<file path="src/rtl/multicycle_control_fsm.sv">
// Main control unit for the multicycle RV32I core.
// Sequences fetch, decode and execute steps over a shared ALU and a single
// memory port. It inserts wait states while memory is not ready.
module multicycle_control_fsm (
    input  logic       clk,
    input  logic       reset,
    input  logic [6:0] op,
    input  logic [2:0] funct3,
    input  logic       zero,
    input  logic       mem_ready,
    output logic       IRWrite,
    output logic       PCWrite,
    output logic       RegWrite,
    output logic       MemWrite,
    output logic       AdrSrc,
    output logic [1:0] ALUSrcA,
    output logic [1:0] ALUSrcB,
    output logic [1:0] ALUOp,
    output logic [1:0] ResultSrc,
    output logic       instr_done,
    output logic       illegal,
    output logic [3:0] state
);

    localparam int unsigned STATE_W = 4;

    typedef enum logic [STATE_W-1:0] {
        S_FETCH    = 4'd0,
        S_DECODE   = 4'd1,
        S_MEMADR   = 4'd2,
        S_MEMREAD  = 4'd3,
        S_MEMWB    = 4'd4,
        S_MEMWRITE = 4'd5,
        S_EXECR    = 4'd6,
        S_EXECI    = 4'd7,
        S_ALUWB    = 4'd8,
        S_JAL      = 4'd9,
        S_BRANCH   = 4'd10,
        S_LUI      = 4'd11,
        S_HALT     = 4'd12
    } state_t;

    localparam logic [6:0] OP_LW     = 7'b0000011;
    localparam logic [6:0] OP_SW     = 7'b0100011;
    localparam logic [6:0] OP_RTYPE  = 7'b0110011;
    localparam logic [6:0] OP_ITYPE  = 7'b0010011;
    localparam logic [6:0] OP_JAL    = 7'b1101111;
    localparam logic [6:0] OP_BRANCH = 7'b1100011;
    localparam logic [6:0] OP_LUI    = 7'b0110111;

    localparam logic [1:0] SRCA_PC    = 2'b00;
    localparam logic [1:0] SRCA_OLDPC = 2'b01;
    localparam logic [1:0] SRCA_RS1   = 2'b10;
    localparam logic [1:0] SRCB_RS2   = 2'b00;
    localparam logic [1:0] SRCB_IMM   = 2'b01;
    localparam logic [1:0] SRCB_FOUR  = 2'b10;
    localparam logic [1:0] ALU_ADD    = 2'b00;
    localparam logic [1:0] ALU_SUB    = 2'b01;
    localparam logic [1:0] ALU_FUNCT  = 2'b10;
    localparam logic [1:0] RES_ALUOUT = 2'b00;
    localparam logic [1:0] RES_DATA   = 2'b01;
    localparam logic [1:0] RES_ALURES = 2'b10;
    localparam logic [1:0] RES_IMM    = 2'b11;

    state_t     r_state;
    state_t     w_next_state;
    logic       r_illegal;

    logic       w_irwrite;
    logic       w_pcwrite;
    logic       w_regwrite;
    logic       w_memwrite;
    logic       w_instr_done;
    logic       w_adrsrc;
    logic [1:0] w_alusrca;
    logic [1:0] w_alusrcb;
    logic [1:0] w_aluop;
    logic [1:0] w_resultsrc;

    // Only funct3[0] distinguishes beq from bne; the upper bits are ignored.
    logic       w_unused_funct3;
    assign w_unused_funct3 = ^funct3[2:1];

    // State register and sticky illegal-opcode flag.
    always_ff @(posedge clk or negedge reset) begin
        if (!reset) begin
            r_state   <= S_FETCH;
            r_illegal <= 1'b0;
        end else begin
            r_state <= w_next_state;
            if (w_next_state == S_HALT) begin
                r_illegal <= 1'b1;
            end
        end
    end

    // Next-state and per-state output decode, with mem_ready gating in memory states.
    always_comb begin
        w_next_state = r_state;
        w_irwrite    = 1'b0;
        w_pcwrite    = 1'b0;
        w_regwrite   = 1'b0;
        w_memwrite   = 1'b0;
        w_instr_done = 1'b0;
        w_adrsrc     = 1'b0;
        w_alusrca    = SRCA_PC;
        w_alusrcb    = SRCB_RS2;
        w_aluop      = ALU_ADD;
        w_resultsrc  = RES_ALUOUT;

        case (r_state)
            S_FETCH: begin
                w_alusrca   = SRCA_PC;
                w_alusrcb   = SRCB_FOUR;
                w_aluop     = ALU_ADD;
                w_resultsrc = RES_ALURES;
                if (mem_ready) begin
                    w_irwrite    = 1'b1;
                    w_pcwrite    = 1'b1;
                    w_next_state = S_DECODE;
                end
            end
            S_DECODE: begin
                // Branch/jal target is computed here into ALUOut.
                w_alusrca = SRCA_OLDPC;
                w_alusrcb = SRCB_IMM;
                w_aluop   = ALU_ADD;
                case (op)
                    OP_LW, OP_SW: w_next_state = S_MEMADR;
                    OP_RTYPE:     w_next_state = S_EXECR;
                    OP_ITYPE:     w_next_state = S_EXECI;
                    OP_JAL:       w_next_state = S_JAL;
                    OP_BRANCH:    w_next_state = S_BRANCH;
                    OP_LUI:       w_next_state = S_LUI;
                    default:      w_next_state = S_HALT;
                endcase
            end
            S_MEMADR: begin
                w_alusrca    = SRCA_RS1;
                w_alusrcb    = SRCB_IMM;
                w_aluop      = ALU_ADD;
                w_next_state = (op == OP_LW) ? S_MEMREAD : S_MEMWRITE;
            end
            S_MEMREAD: begin
                w_adrsrc    = 1'b1;
                w_resultsrc = RES_ALUOUT;
                if (mem_ready) begin
                    w_next_state = S_MEMWB;
                end
            end
            S_MEMWB: begin
                w_resultsrc  = RES_DATA;
                w_regwrite   = 1'b1;
                w_instr_done = 1'b1;
                w_next_state = S_FETCH;
            end
            S_MEMWRITE: begin
                w_adrsrc    = 1'b1;
                w_resultsrc = RES_ALUOUT;
                if (mem_ready) begin
                    w_memwrite   = 1'b1;
                    w_instr_done = 1'b1;
                    w_next_state = S_FETCH;
                end
            end
            S_EXECR: begin
                w_alusrca    = SRCA_RS1;
                w_alusrcb    = SRCB_RS2;
                w_aluop      = ALU_FUNCT;
                w_next_state = S_ALUWB;
            end
            S_EXECI: begin
                w_alusrca    = SRCA_RS1;
                w_alusrcb    = SRCB_IMM;
                w_aluop      = ALU_FUNCT;
                w_next_state = S_ALUWB;
            end
            S_ALUWB: begin
                w_resultsrc  = RES_ALUOUT;
                w_regwrite   = 1'b1;
                w_instr_done = 1'b1;
                w_next_state = S_FETCH;
            end
            S_JAL: begin
                // Link value PC+4 comes from OldPC+4; target already sits in ALUOut.
                w_alusrca    = SRCA_OLDPC;
                w_alusrcb    = SRCB_FOUR;
                w_aluop      = ALU_ADD;
                w_resultsrc  = RES_ALUOUT;
                w_pcwrite    = 1'b1;
                w_next_state = S_ALUWB;
            end
            S_BRANCH: begin
                // beq takes the branch on zero, bne on not-zero.
                w_alusrca    = SRCA_RS1;
                w_alusrcb    = SRCB_RS2;
                w_aluop      = ALU_SUB;
                w_resultsrc  = RES_ALUOUT;
                w_pcwrite    = zero ^ funct3[0];
                w_instr_done = 1'b1;
                w_next_state = S_FETCH;
            end
            S_LUI: begin
                w_resultsrc  = RES_IMM;
                w_regwrite   = 1'b1;
                w_instr_done = 1'b1;
                w_next_state = S_FETCH;
            end
            S_HALT: begin
                w_next_state = S_HALT;
            end
            default: begin
                w_next_state = S_FETCH;
            end
        endcase
    end

    // Enables are forced low while reset is held; selects follow the FETCH decode.
    assign IRWrite    = w_irwrite    & reset;
    assign PCWrite    = w_pcwrite    & reset;
    assign RegWrite   = w_regwrite   & reset;
    assign MemWrite   = w_memwrite   & reset;
    assign instr_done = w_instr_done & reset;
    assign AdrSrc     = w_adrsrc;
    assign ALUSrcA    = w_alusrca;
    assign ALUSrcB    = w_alusrcb;
    assign ALUOp      = w_aluop;
    assign ResultSrc  = w_resultsrc;
    assign illegal    = r_illegal;
    assign state      = STATE_W'(r_state);

endmodule

</file>
<file path="config.mk">
export PLATFORM = asap7
export DESIGN_NAME = multicycle_control_fsm
export DESIGN_NICKNAME = d
export VERILOG_FILES = /design/src/rtl/multicycle_control_fsm.sv
export SDC_FILE = /design/constraint.sdc
export NUM_CORES = 1
export LEC_CHECK = 0
export BUFFER_PORTS_ARGS = -buffer_cell BUFx2_ASAP7_75t_R
export CAP_MARGIN = 20
export CORE_MARGIN = 0.5
export CORE_UTILIZATION = 49
export CORNER = BC
export CTS_CLUSTER_SIZE = 10
export DETAILED_ROUTE_END_ITERATION = 6
export GPL_TIMING_DRIVEN = 0
export PLACE_DENSITY_LB_ADDON = 0.1
export SETUP_SLACK_MARGIN = 15.0
export SLEW_MARGIN = 20
export SYNTH_ARGS = -nofsm -noshare
export SYNTH_HDL_FRONTEND = slang
export SYNTH_SLANG_ARGS = --single-unit
</file>
<file path="constraint.sdc">
# times in ps, capacitances in fF
create_clock -name clk -period 175 [get_ports clk]
set_input_delay 0 -clock clk [delete_from_list [all_inputs] [get_ports clk]]
set_output_delay 0 -clock clk [all_outputs]
set_load 1 [all_outputs]
</file>
# Yosys cells after proc, flatten, opt, wreduce, memory -nomap -nowiden
# Cells that the tools add are included.
# W data, S select, Z words.
[word_totals] register_bits=5 word_cells=56 out_inout_bits=19
[op_classes] n_eq_ne=20 mux=17 n_bitwise=6 n_reduce_logical=11
[op_table] operator="$pmux W4 S7" count=1
[op_table] operator="$eq A4 B4 Y1 const B" count=6
[op_table] operator="$pmux W4 S6" count=1
[op_table] operator="$eq A7 B6 Y1 const B" count=3
[op_table] operator="$eq A4 B3 Y1 const B" count=4
[op_table] operator="$eq A7 B7 Y1 const B" count=2
[op_table] operator="$mux W4" count=3
[op_table] operator="$pmux W2 S2" count=3
[op_table] operator="$reduce_or A2 Y1" count=5
[op_table] operator="$reduce_or A3 Y1" count=3
[op_table] operator="$eq A4 B2 Y1 const B" count=2
[op_table] operator="$reduce_or A4 Y1" count=2
[op_table] operator="$eq A7 B2 Y1 const B" count=1
[op_table] operator="$eq A7 B5 Y1 const B" count=1
[op_table] operator="$pmux W2 S3" count=1
[op_table] operator="$and A1 B1 Y1" count=5
[op_table] operator="$mux W1" count=5
[op_table] operator="$eq A4 B1 Y1 const B" count=1
[op_table] operator="$logic_not A4 Y1" count=1
[op_table] operator="$mux W3" count=1
[op_table] operator="$pmux W1 S3" count=1
[op_table] operator="$pmux W1 S2" count=1
[op_table] operator="$xor A1 B1 Y1" count=1

# Logic depth before layout (Yosys ltp)
# Gate-level depths: netlist of the first run.
[logic_depth] word_depth=5 mapped_depth=5 mapped_depth_nobuf=5

# Worst setup path before layout of the first run
# Ideal clock, no wire load.
[synth_path] kind="register to register" startpoint="reg r_state[2], in the netlist state[2]" endpoint="reg r_state[2], in the netlist state[2]" slack_ps=13.8 n_path_buf=1 path_stages_with_launch=6 t_arrival_ps=146.1 setup_time_ps=15.0 required_time_ps=160.0 cell_sequence="DFFASRHQNx1 -> BUFx2 -> AND3x1 -> OAI21x1 -> OA211x2 -> NAND2x1"
[synth_between] elab_chain_len=3 word_cells_on_any_way=14 cone_classes="eq/ne: 8; mux: 4; reduce/logical: 2"
[synth_rtl] element="from (decl)" line_no="65" source="state_t r_state;"
[synth_rtl] element="from (signal assigned)" line_no="90" source="r_state <= w_next_state;"
[synth_rtl] element="$eq A4 B4 Y1 or $eq A4 B3 Y1 (tied branches)" line_no="111" source="case (r_state)"
[synth_rtl] element="$reduce_or A3 Y1 (no line)"
[synth_rtl] element="$pmux W4 S7 (*)" line_no="111"
[synth_rtl] element="net w_next_state[2]" line_no="66" source="state_t w_next_state;"
# The timed path passes the listed nets; every way through them passes the cells marked *.
# A chain may end at the register's enable or synchronous reset.

# Final worst setup path of the first run
[layout_path] startpoint="reg r_state[2], in the netlist state[2]" endpoint="out PCWrite"
[layout_between] elab_chain_len=3 word_cells_on_any_way=5 cone_classes="eq/ne: 2; mux: 1; bitwise: 1; reduce/logical: 1"
[layout_rtl] element="$eq A4 B4 Y1 or $logic_not A4 Y1 (tied branches)" line_no="111"
[layout_rtl] element="$pmux W1 S3 (*)" line_no="111"
[layout_rtl] element="$and A1 B1 Y1 (*)" line_no="220" source="assign PCWrite = w_pcwrite & reset;"
[layout_rtl] element="to (decl)" line_no="12" source="output logic PCWrite,"
# Every way passes the cells marked *; elsewhere a longest branch is shown, timed or not.

==> results of run 1 <==
-- metal layers --
metal	track usage	wire, um	vias up
M5	0.0335	12	0
M3	0.218	129	80
M6	0	0	0
M7	0	0	-
M2	0.220	74	524
M1	-	-	432
M4	0.0206	23	18
-- sequential cells by signal (all words and copies together), names as in the netlist --
| register | cells |
|---|---|
| illegal | 1 |
| state | 4 |
-- cells by family (layout without fill, tap and decap cells) --
logic type | after synthesis | in the layout | synth area share
AO/OA/AOI/OAI | 25 | 25 | 0.268
XOR/XNOR | 2 | 2 | 0.0317
buffers and inverters | 17 | 66 | 0.0993
flip-flops | 5 | 5 | 0.187
other | 1 | 5 | 0.00432
AND/OR/NAND/NOR | 44 | 44 | 0.410
-- worst max path at each step --
stage,start,slack [ps],end
final,state[2]$_DFF_PN0_,4,PCWrite
after global routing,state[2]$_DFF_PN0_,0.1,PCWrite
after CTS,state[2]$_DFF_PN0_,3,PCWrite
after detailed placement,state[2]$_DFF_PN0_,7,state[2]$_DFF_PN0_
after global placement,state[0]$_DFF_PN0_,8,PCWrite
after floorplan,state[2]$_DFF_PN0_,18,state[2]$_DFF_PN0_
-- cells in the mapped netlist (all sizes together), types with 2 or more instances --
library cell,n
INV,13
AND2,12
AND3,10
AO21,8
OR3,8
OAI21,6
DFFASRHQN,5
BUF,4
NAND2,4
AO32,3
NOR2,3
OA211,3
AND4,2
OA21,2
XOR2,2
-- power groups by stage --
stage                     clock network, W  registers (W)    logic, W
after global placement                   0      0.0000321   0.0000196
after CTS                        0.0000475      0.0000315   0.0000212
final                            0.0000474      0.0000315   0.0000214
after floorplan                          0      0.0000321  0.00000856
after detailed placement                 0      0.0000321   0.0000197
after global routing             0.0000494      0.0000315   0.0000224
-- timing repair --
item	CTS	global route
hold endpoints to repair	5	0
resized for setup	9	7
setup buffers	9	2
pin swaps	9	6
hold buffers	3	0
setup endpoints to repair	11	13
gates cloned	1	0
-- final cells by class --
class / count / area share
well taps: 32 / 0.0605
repair buffers: 45 / 0.237
clock buffers: 4 / 0.0189
plain buffers: 4 / 0.0227
flip-flops and latches: 5 / 0.123
inverters: 13 / 0.0463
multi-input cells: 71 / 0.477
tie cells: 5 / 0.0142
-- worst max-delay path, cell delays in order (launching register included) --
cell	delay (ps)
DFFASRHQNx1	54
BUFx3	23
OA211x2	26
AO21x1	16
AND2x2	13
BUFx3	12
-- stage by stage --
stage / power, W / setup WS (ps)
3_3_place_gp: 0.0000517 / 7.88
2_1_floorplan: 0.0000407 / 17.8
3_5_place_dp: 0.0000519 / 6.96
4_1_cts: 0.000100 / 2.89
6_report: 0.000100 / 3.81
5_1_grt: 0.000103 / 0.0985
==> flow_metrics.py, run 1 <==
metrics = {
    "run_status": {
        "status": "completed",
    },
    "power": {
        "p_sw_frac": 0.290,
        "p_comb_frac": 0.213,
        "p_seq_frac": 0.314,
        "power_frac_clock": 0.473,
        "power.density_nw_per_um2": 6500,
        "p_switching_w": 0.0000291,
        "leakage_nw": 12.2,
        "vdd_drop_max_mv": 1.10,
        "p_int_w": 0.0000712,
    },
    "die": {
        "die_w_um": 5.55,
        "die_h_um": 5.55,
        "ios": 33,
        "start_util": 0.523,
        "coreArea_um2": 19.4,
        "die-area_um2": 30.8,
        "rows": 16,
    },
    "sta": {
        "rsz0062_at_grt": "true",
        "slew_headroom": 0.875,
        "worst_pin_slew_ps": 39.9,
        "fmax_ghz": 5.84,
        "drv_slew": 0,
        "hold_viol_final": 0,
        "setup_viol": 0,
        "layout_min_cycle_time_ps": 171,
        "skew_ps": 1.26,
        "whs_ps": 6.07,
        "finalSetupTns_ps": 0,
        "finalCritPeriodShare": 0.978,
    },
    "synth": {
        "ys_seq_area_frac": 0.187,
        "synth_area_um2": 10.1,
        "synth_top_cells_by_area": "DFFASRHQNx1 19%, AND2x2 10%, AND3x1 8.6%",
        "synth_cell_types": 31,
        "yosysWarnings": 1,
        "yosysTopAreaCell": "DFFASRHQNx1",
        "synth-main-ff-cell": "DFFASRHQNx1",
        "netlist_instances": 94,
        "avgSynthCellArea_um2": 0.108,
        "synth-seq-cells": 5,
        "netlist.area_leader.share": 0.187,
        "synthArstFlopShare": 1.00,
    },
    "finish": {
        "layout_common_cells": "31 x BUFx2, 20 x BUFx3, 10 x AND3x1",
        "post-route-util": 0.797,
        "diodes": 0,
        "drive_gt1_frac": 0.558,
        "n_fill_cell": 105,
        "register_area_um2": 1.90,
        "final_area_um2": 15.4,
        "final_cells": 179,
        "multi_input_area_um2": 7.36,
        "nNetsFinal": 162,
        "syn_to_final_growth_pct": 52.2,
        "final_common_cell": "BUFx2",
    },
    "critical_path": {
        "r2r_end": "illegal$_DFFE_PN0P_",
        "worst-path-max-fanout": 5,
        "reg2reg_from": "state[2]$_DFF_PN0_",
        "startpoint_type": "flop",
        "worst-setup-path-type": "reg -> out",
        "crit_arrival_ps": 171,
        "worstSetupEndpointType": "primary output",
        "cp.required_ps": 175,
        "r2r_cells": 5,
        "r2r_slack_ps": 7,
    },
    "placement": {
        "io_buffers": 30,
        "place_area_um2": 13.4,
        "place_hpwl_um": 169,
        "gp_congestion": 0.492,
        "dp_cells": 160,
    },
    "min_path": {
        "hold_start": "op[4]",
        "holdPathEnd": "state[0]$_DFF_PN0_",
        "min_path_type": "in -> reg",
        "holdPathStages": 3,
    },
    "global_routing": {
        "grt_pass1_vias": 981,
        "grt_pass1_wl_um": 385,
        "grt_overflow": 0,
        "grt_max_degree": 11,
        "grt_use_total": 0.101,
    },
    "clock_tree": {
        "clk_latency_ps": 26,
        "cts_root_buffer": "BUFx2",
        "cts_sinks": 5,
        "tritoncts": "built",
        "cts_made_buffers": 3,
        "clkTransAtPathRegs_ps": 9,
        "clock_path_buffers": 2,
        "htreeDepth": 1,
    },
    "route": {
        "first_iter_violations": 45,
        "wl_per_cell_um": 1.34,
        "drt_wl_total_um": 239,
        "dr_total_vias": 1054,
        "vias_per_cell": 5.89,
        "drc": 0,
        "postRouteAntennaNets": 0,
        "firstDrtPassIters": 3,
    },
    "job": {
        "cap_viol_max_count": 0,
    },
}
Note: power is estimated with default switching activity, not from simulation.
==> run 2, diff against run 1 <==
--- a/config.mk
+++ b/config.mk
@@ -14,6 +14,7 @@
 export DETAILED_ROUTE_END_ITERATION = 6
 export GPL_TIMING_DRIVEN = 0
 export PLACE_DENSITY_LB_ADDON = 0.1
+export REMOVE_ABC_BUFFERS = 1
 export SETUP_SLACK_MARGIN = 15.0
 export SLEW_MARGIN = 20
 export SYNTH_ARGS = -nofsm -noshare
==> flow_metrics.py, run 2 (synthesized netlist as in run 1, its figures left out) <==
metrics = {
    "finish": {
        "diodes": 0,
        "syn_to_final_growth_pct": 59.0,
        "post-route-util": 0.832,
        "final_common_cell": "BUFx2",
        "nNetsFinal": 165,
        "largest_reg_flops": 4,
        "drive_gt1_frac": 0.580,
        "layout_common_cells": "33 x BUFx2, 15 x BUFx3, 10 x AND2x2",
    },
    "die": {
        "die-area_um2": 30.8,
        "die_w_um": 5.55,
        "rows": 16,
        "ios": 33,
        "coreArea_um2": 19.4,
        "die_h_um": 5.55,
        "start_util": 0.523,
    },
    "clock_tree": {
        "cts_sinks": 5,
        "htreeDepth": 1,
        "clkTransAtPathRegs_ps": 9,
        "clock_path_buffers": 2,
        "tritoncts": "built",
        "clk_latency_ps": 26,
        "cts_root_buffer": "BUFx2",
        "cts_made_buffers": 3,
    },
    "sta": {
        "hold_viol_final": 0,
        "slew_headroom": 0.914,
        "setup_viol": 0,
        "finalCritPeriodShare": 0.998,
        "layout_min_cycle_time_ps": 175,
        "fmax_ghz": 5.73,
        "finalSetupTns_ps": 0,
        "setup_ws_ps": 0.328,
        "skew_ps": 1.08,
        "drv_slew": 0,
        "whs_ps": 7.40,
        "worst_pin_slew_ps": 27.6,
        "rsz0062_at_grt": "true",
    },
    "power": {
        "power_w": 0.000100,
        "power.density_nw_per_um2": 6210,
        "leakage_nw": 13.5,
        "vdd_drop_max_mv": 3.84,
    },
    "run_status": {
        "status": "completed",
    },
    "critical_path": {
        "worst-setup-path-type": "reg -> reg",
        "cp.required_ps": 187,
        "crit_arrival_ps": 186,
        "startpoint_type": "flop",
        "worstSetupEndpointType": "flop",
        "worst-path-max-fanout": 4,
    },
    "route": {
        "firstDrtPassIters": 2,
        "postRouteAntennaNets": 0,
        "vias_per_cell": 6.45,
        "wl_per_cell_um": 1.47,
        "drc": 0,
        "dr_total_vias": 1173,
        "drt_wl_total_um": 268,
        "first_iter_violations": 11,
    },
    "placement": {
        "gp_congestion": 0.506,
        "place_hpwl_um": 160,
        "io_buffers": 30,
        "post-place-ws_ps": -20.1,
    },
    "min_path": {
        "min_path_type": "in -> reg",
    },
    "global_routing": {
        "grt_pass1_wl_um": 409,
        "grt_use_total": 0.105,
        "grt_overflow": 0,
        "grt_max_degree": 12,
        "grt_pass1_vias": 1005,
    },
    "job": {
        "cap_viol_max_count": 0,
    },
}
[run 2: layout make-up]
type | instances | area [um2]
multi-input cells | 71 | 7.44
repair buffers | 52 | 4.59
fillers | 100 | 3.25
flip-flops and latches | 5 | 1.90
well taps | 32 | 0.933
inverters | 13 | 0.744
clock buffers | 4 | 0.292
tie cells | 5 | 0.219
[run 2: power by group]
| group | internal [W] | switching [W] | leakage [nW] |
|---|---|---|---|
| clock network | 0.0000299 | 0.0000171 | 0.174 |
| logic | 0.00000977 | 0.0000118 | 12.7 |
| registers | 0.0000316 | 0 | 0.590 |
| total | 0.0000712 | 0.0000288 | 13.5 |
[run 2: final timing paths]
path | slack (ps) | depth (start not counted) | from | to
worst max register to register | 0.3 | 6 | state[1]$_DFF_PN0_ | illegal$_DFFE_PN0P_
worst max-delay path | 0.3 | 6 | state[1]$_DFF_PN0_ | illegal$_DFFE_PN0P_
worst min register to register | 38 | 1 | illegal$_DFFE_PN0P_ | illegal$_DFFE_PN0P_
worst min-delay path | 7 | 3 | op[4] | state[0]$_DFF_PN0_
max in group asynchronous | 152 | 4 | reset | illegal$_DFFE_PN0P_
min in group asynchronous | 10 | 4 | reset | state[0]$_DFF_PN0_
[run 2: critical path, cell delays in order, from the launching register on]
cell	delay (ps)
DFFASRHQNx1	47
BUFx2	21
AND2x2	18
AND3x1	26
OAI21x1	10
OA211x2	26
OAI21x1	10
[run 2: metrics by stage]
stage | std cells | cell area, um2
5_1_grt | 182 | 16.1
3_3_place_gp | 156 | 13.1
2_1_floorplan | 94 | 10.0
6_report | 182 | 16.1
3_5_place_dp | 156 | 13.1
4_1_cts | 179 | 15.5
[run 2: routing by layer]
layer	global-route usage	wire length (um)	up-vias
M4	0.0162	31	21
M6	0	0	0
M7	0	0	-
M2	0.236	88	597
M3	0.227	136	117
M1	-	-	438
M5	0.0289	11	0
[run 2: repair_timing]
item | CTS | global route
setup endpoints to repair | 19 | 14
hold buffers | 3 | 0
endpoints found under the hold margin | 5 | 0
pin swaps | 9 | 10
setup buffers | 15 | 3
resized for setup | 11 | 11
cloned | 1 | 0
==> run 3, diff against run 2 <==
==> constraint.sdc (replaced) <==
# times in ps, capacitances in fF
create_clock -name clk -period 175 [get_ports clk]
set_input_delay 8.75 -clock clk [delete_from_list [all_inputs] [get_ports clk]]
set_output_delay 8.75 -clock clk [all_outputs]
set_load 1 [all_outputs]
==> flow_metrics.py, run 3 (synthesized netlist as in run 1, its figures left out) <==
metrics = {
    "run_status": {
        "status": "finished with violations",
        "violations": "negative setup slack",
    },
    "critical_path": {
        "crit_arrival_ps": 175,
        "cp-endpoint": "instr_done",
        "r2r_slack_ps": -4,
        "cp-startpoint": "state[2]$_DFF_PN0_",
        "cp.required_ps": 166,
        "r2r_cells": 6,
        "startpoint_type": "flop",
        "worstSetupEndpointType": "primary output",
        "worst-path-max-fanout": 6,
        "worst-setup-path-type": "reg -> out",
        "reg2reg_from": "state[2]$_DFF_PN0_",
        "r2r_end": "illegal$_DFFE_PN0P_",
    },
    "route": {
        "drt_wl_total_um": 246,
        "postRouteAntennaNets": 0,
        "firstDrtPassIters": 2,
        "wl_per_cell_um": 1.40,
        "drc": 0,
        "vias_per_cell": 6.21,
        "dr_total_vias": 1093,
        "first_iter_violations": 16,
    },
    "sta": {
        "finalCritPeriodShare": 1.05,
        "fmax_ghz": 5.45,
        "drv_slew": 0,
        "hold_viol_final": 0,
        "rsz0062_at_grt": "true",
        "setup_viol": 7,
        "skew_ps": 0.855,
        "slew_headroom": 0.899,
        "layout_min_cycle_time_ps": 184,
        "worst_pin_slew_ps": 32.3,
        "setup_ws_ps": -8.51,
        "whs_ps": 8.04,
    },
    "finish": {
        "register_area_um2": 1.90,
        "final_area_um2": 15.3,
        "largest_reg_flops": 4,
        "syn_to_final_growth_pct": 51.4,
        "multi_input_area_um2": 7.44,
        "n_fill_cell": 116,
        "layout_common_cells": "32 x BUFx2, 14 x BUFx3, 12 x AND2x2",
        "diodes": 0,
        "nNetsFinal": 159,
        "final_cells": 176,
        "final_common_cell": "BUFx2",
        "drive_gt1_frac": 0.569,
    },
    "clock_tree": {
        "clkTransAtPathRegs_ps": 9,
        "clock_path_buffers": 2,
        "clk_latency_ps": 25,
        "tritoncts": "built",
        "cts_made_buffers": 3,
        "cts_root_buffer": "BUFx2",
        "htreeDepth": 1,
        "cts_sinks": 5,
    },
    "die": {
        "die_h_um": 5.55,
        "coreArea_um2": 19.4,
        "die_w_um": 5.55,
        "die-area_um2": 30.8,
        "start_util": 0.523,
        "rows": 16,
        "ios": 33,
    },
    "power": {
        "leakage_nw": 12.0,
        "vdd_drop_max_mv": 4.58,
        "power.density_nw_per_um2": 6450,
        "power_w": 0.0000989,
    },
    "global_routing": {
        "grt_overflow": 0,
        "grt_pass1_vias": 973,
        "grt_max_degree": 12,
        "grt_use_total": 0.105,
        "grt_pass1_wl_um": 405,
    },
    "placement": {
        "dp_cells": 156,
        "place_area_um2": 13.1,
        "place_hpwl_um": 160,
        "io_buffers": 30,
        "gp_congestion": 0.506,
    },
    "min_path": {
        "min_path_type": "in -> async",
    },
    "job": {
        "cap_viol_max_count": 0,
    },
}
run 3: worst min-delay path by stage:
| stage | start | to | depth (start not counted) |
|---|---|---|---|
| 3_5_place_dp | reset | state[0]$_DFF_PN0_ | 1 |
| 4_1_cts | reset | illegal$_DFFE_PN0P_ | 3 |
| 3_3_place_gp | reset | state[0]$_DFF_PN0_ | 1 |
| 5_1_grt | reset | illegal$_DFFE_PN0P_ | 3 |
| 6_report | reset | illegal$_DFFE_PN0P_ | 3 |
| 2_1_floorplan | reset | illegal$_DFFE_PN0P_ | 0 |
run 3: routing by layer:
layer | vias to the layer above | wire, um | GRT usage
M1 | 426 | - | -
M2 | 561 | 86 | 0.242
M3 | 87 | 126 | 0.227
M4 | 19 | 25 | 0.0147
M5 | 0 | 8 | 0.0259
M6 | 0 | 0 | 0
M7 | - | 0 | 0
run 3: critical path, stage by stage (launching register included):
cell	delay (ps)
DFFASRHQNx1	48
BUFx3	23
BUFx6f	16
AO21x1	15
AO221x1	19
AND2x2	14
BUFx3	12
run 3: area by class of cell:
| cell class | instances | area share |
|---|---|---|
| Clock buffer | 4 | 0.0190 |
| Inverter | 13 | 0.0466 |
| Multi-Input combinational cell | 71 | 0.485 |
| Sequential cell | 5 | 0.124 |
| Tap cell | 32 | 0.0608 |
| Tie cell | 5 | 0.0143 |
| Timing Repair Buffer | 46 | 0.251 |
run 3: stage by stage:
stage | utilization | setup WS [ps] | TNS (ps)
6_report | 0.792 | -8.51 | -31.6
5_1_grt | 0.792 | -10.5 | -46.6
4_1_cts | 0.787 | -6.82 | -17.7
3_5_place_dp | 0.678 | -20.1 | -79.2
3_3_place_gp | 0.678 | -19.8 | -75.0
2_1_floorplan | - | -7.58 | -14.9
run 3: repair_timing:
item                                    in CTS  in global routing
gates resized for setup                      9                  4
hold buffers                                 2                  0
hold endpoints to repair                     5                  0
setup buffers                               14                  0
pin swaps                                    4                  6
endpoints found under the setup margin      19                 16
run 3: where the power goes:
part	leakage, nW	switching [W]	internal [W]
combinational	11.2	0.0000115	0.00000940
clock	0.174	0.0000166	0.0000299
sequential	0.590	0	0.0000316
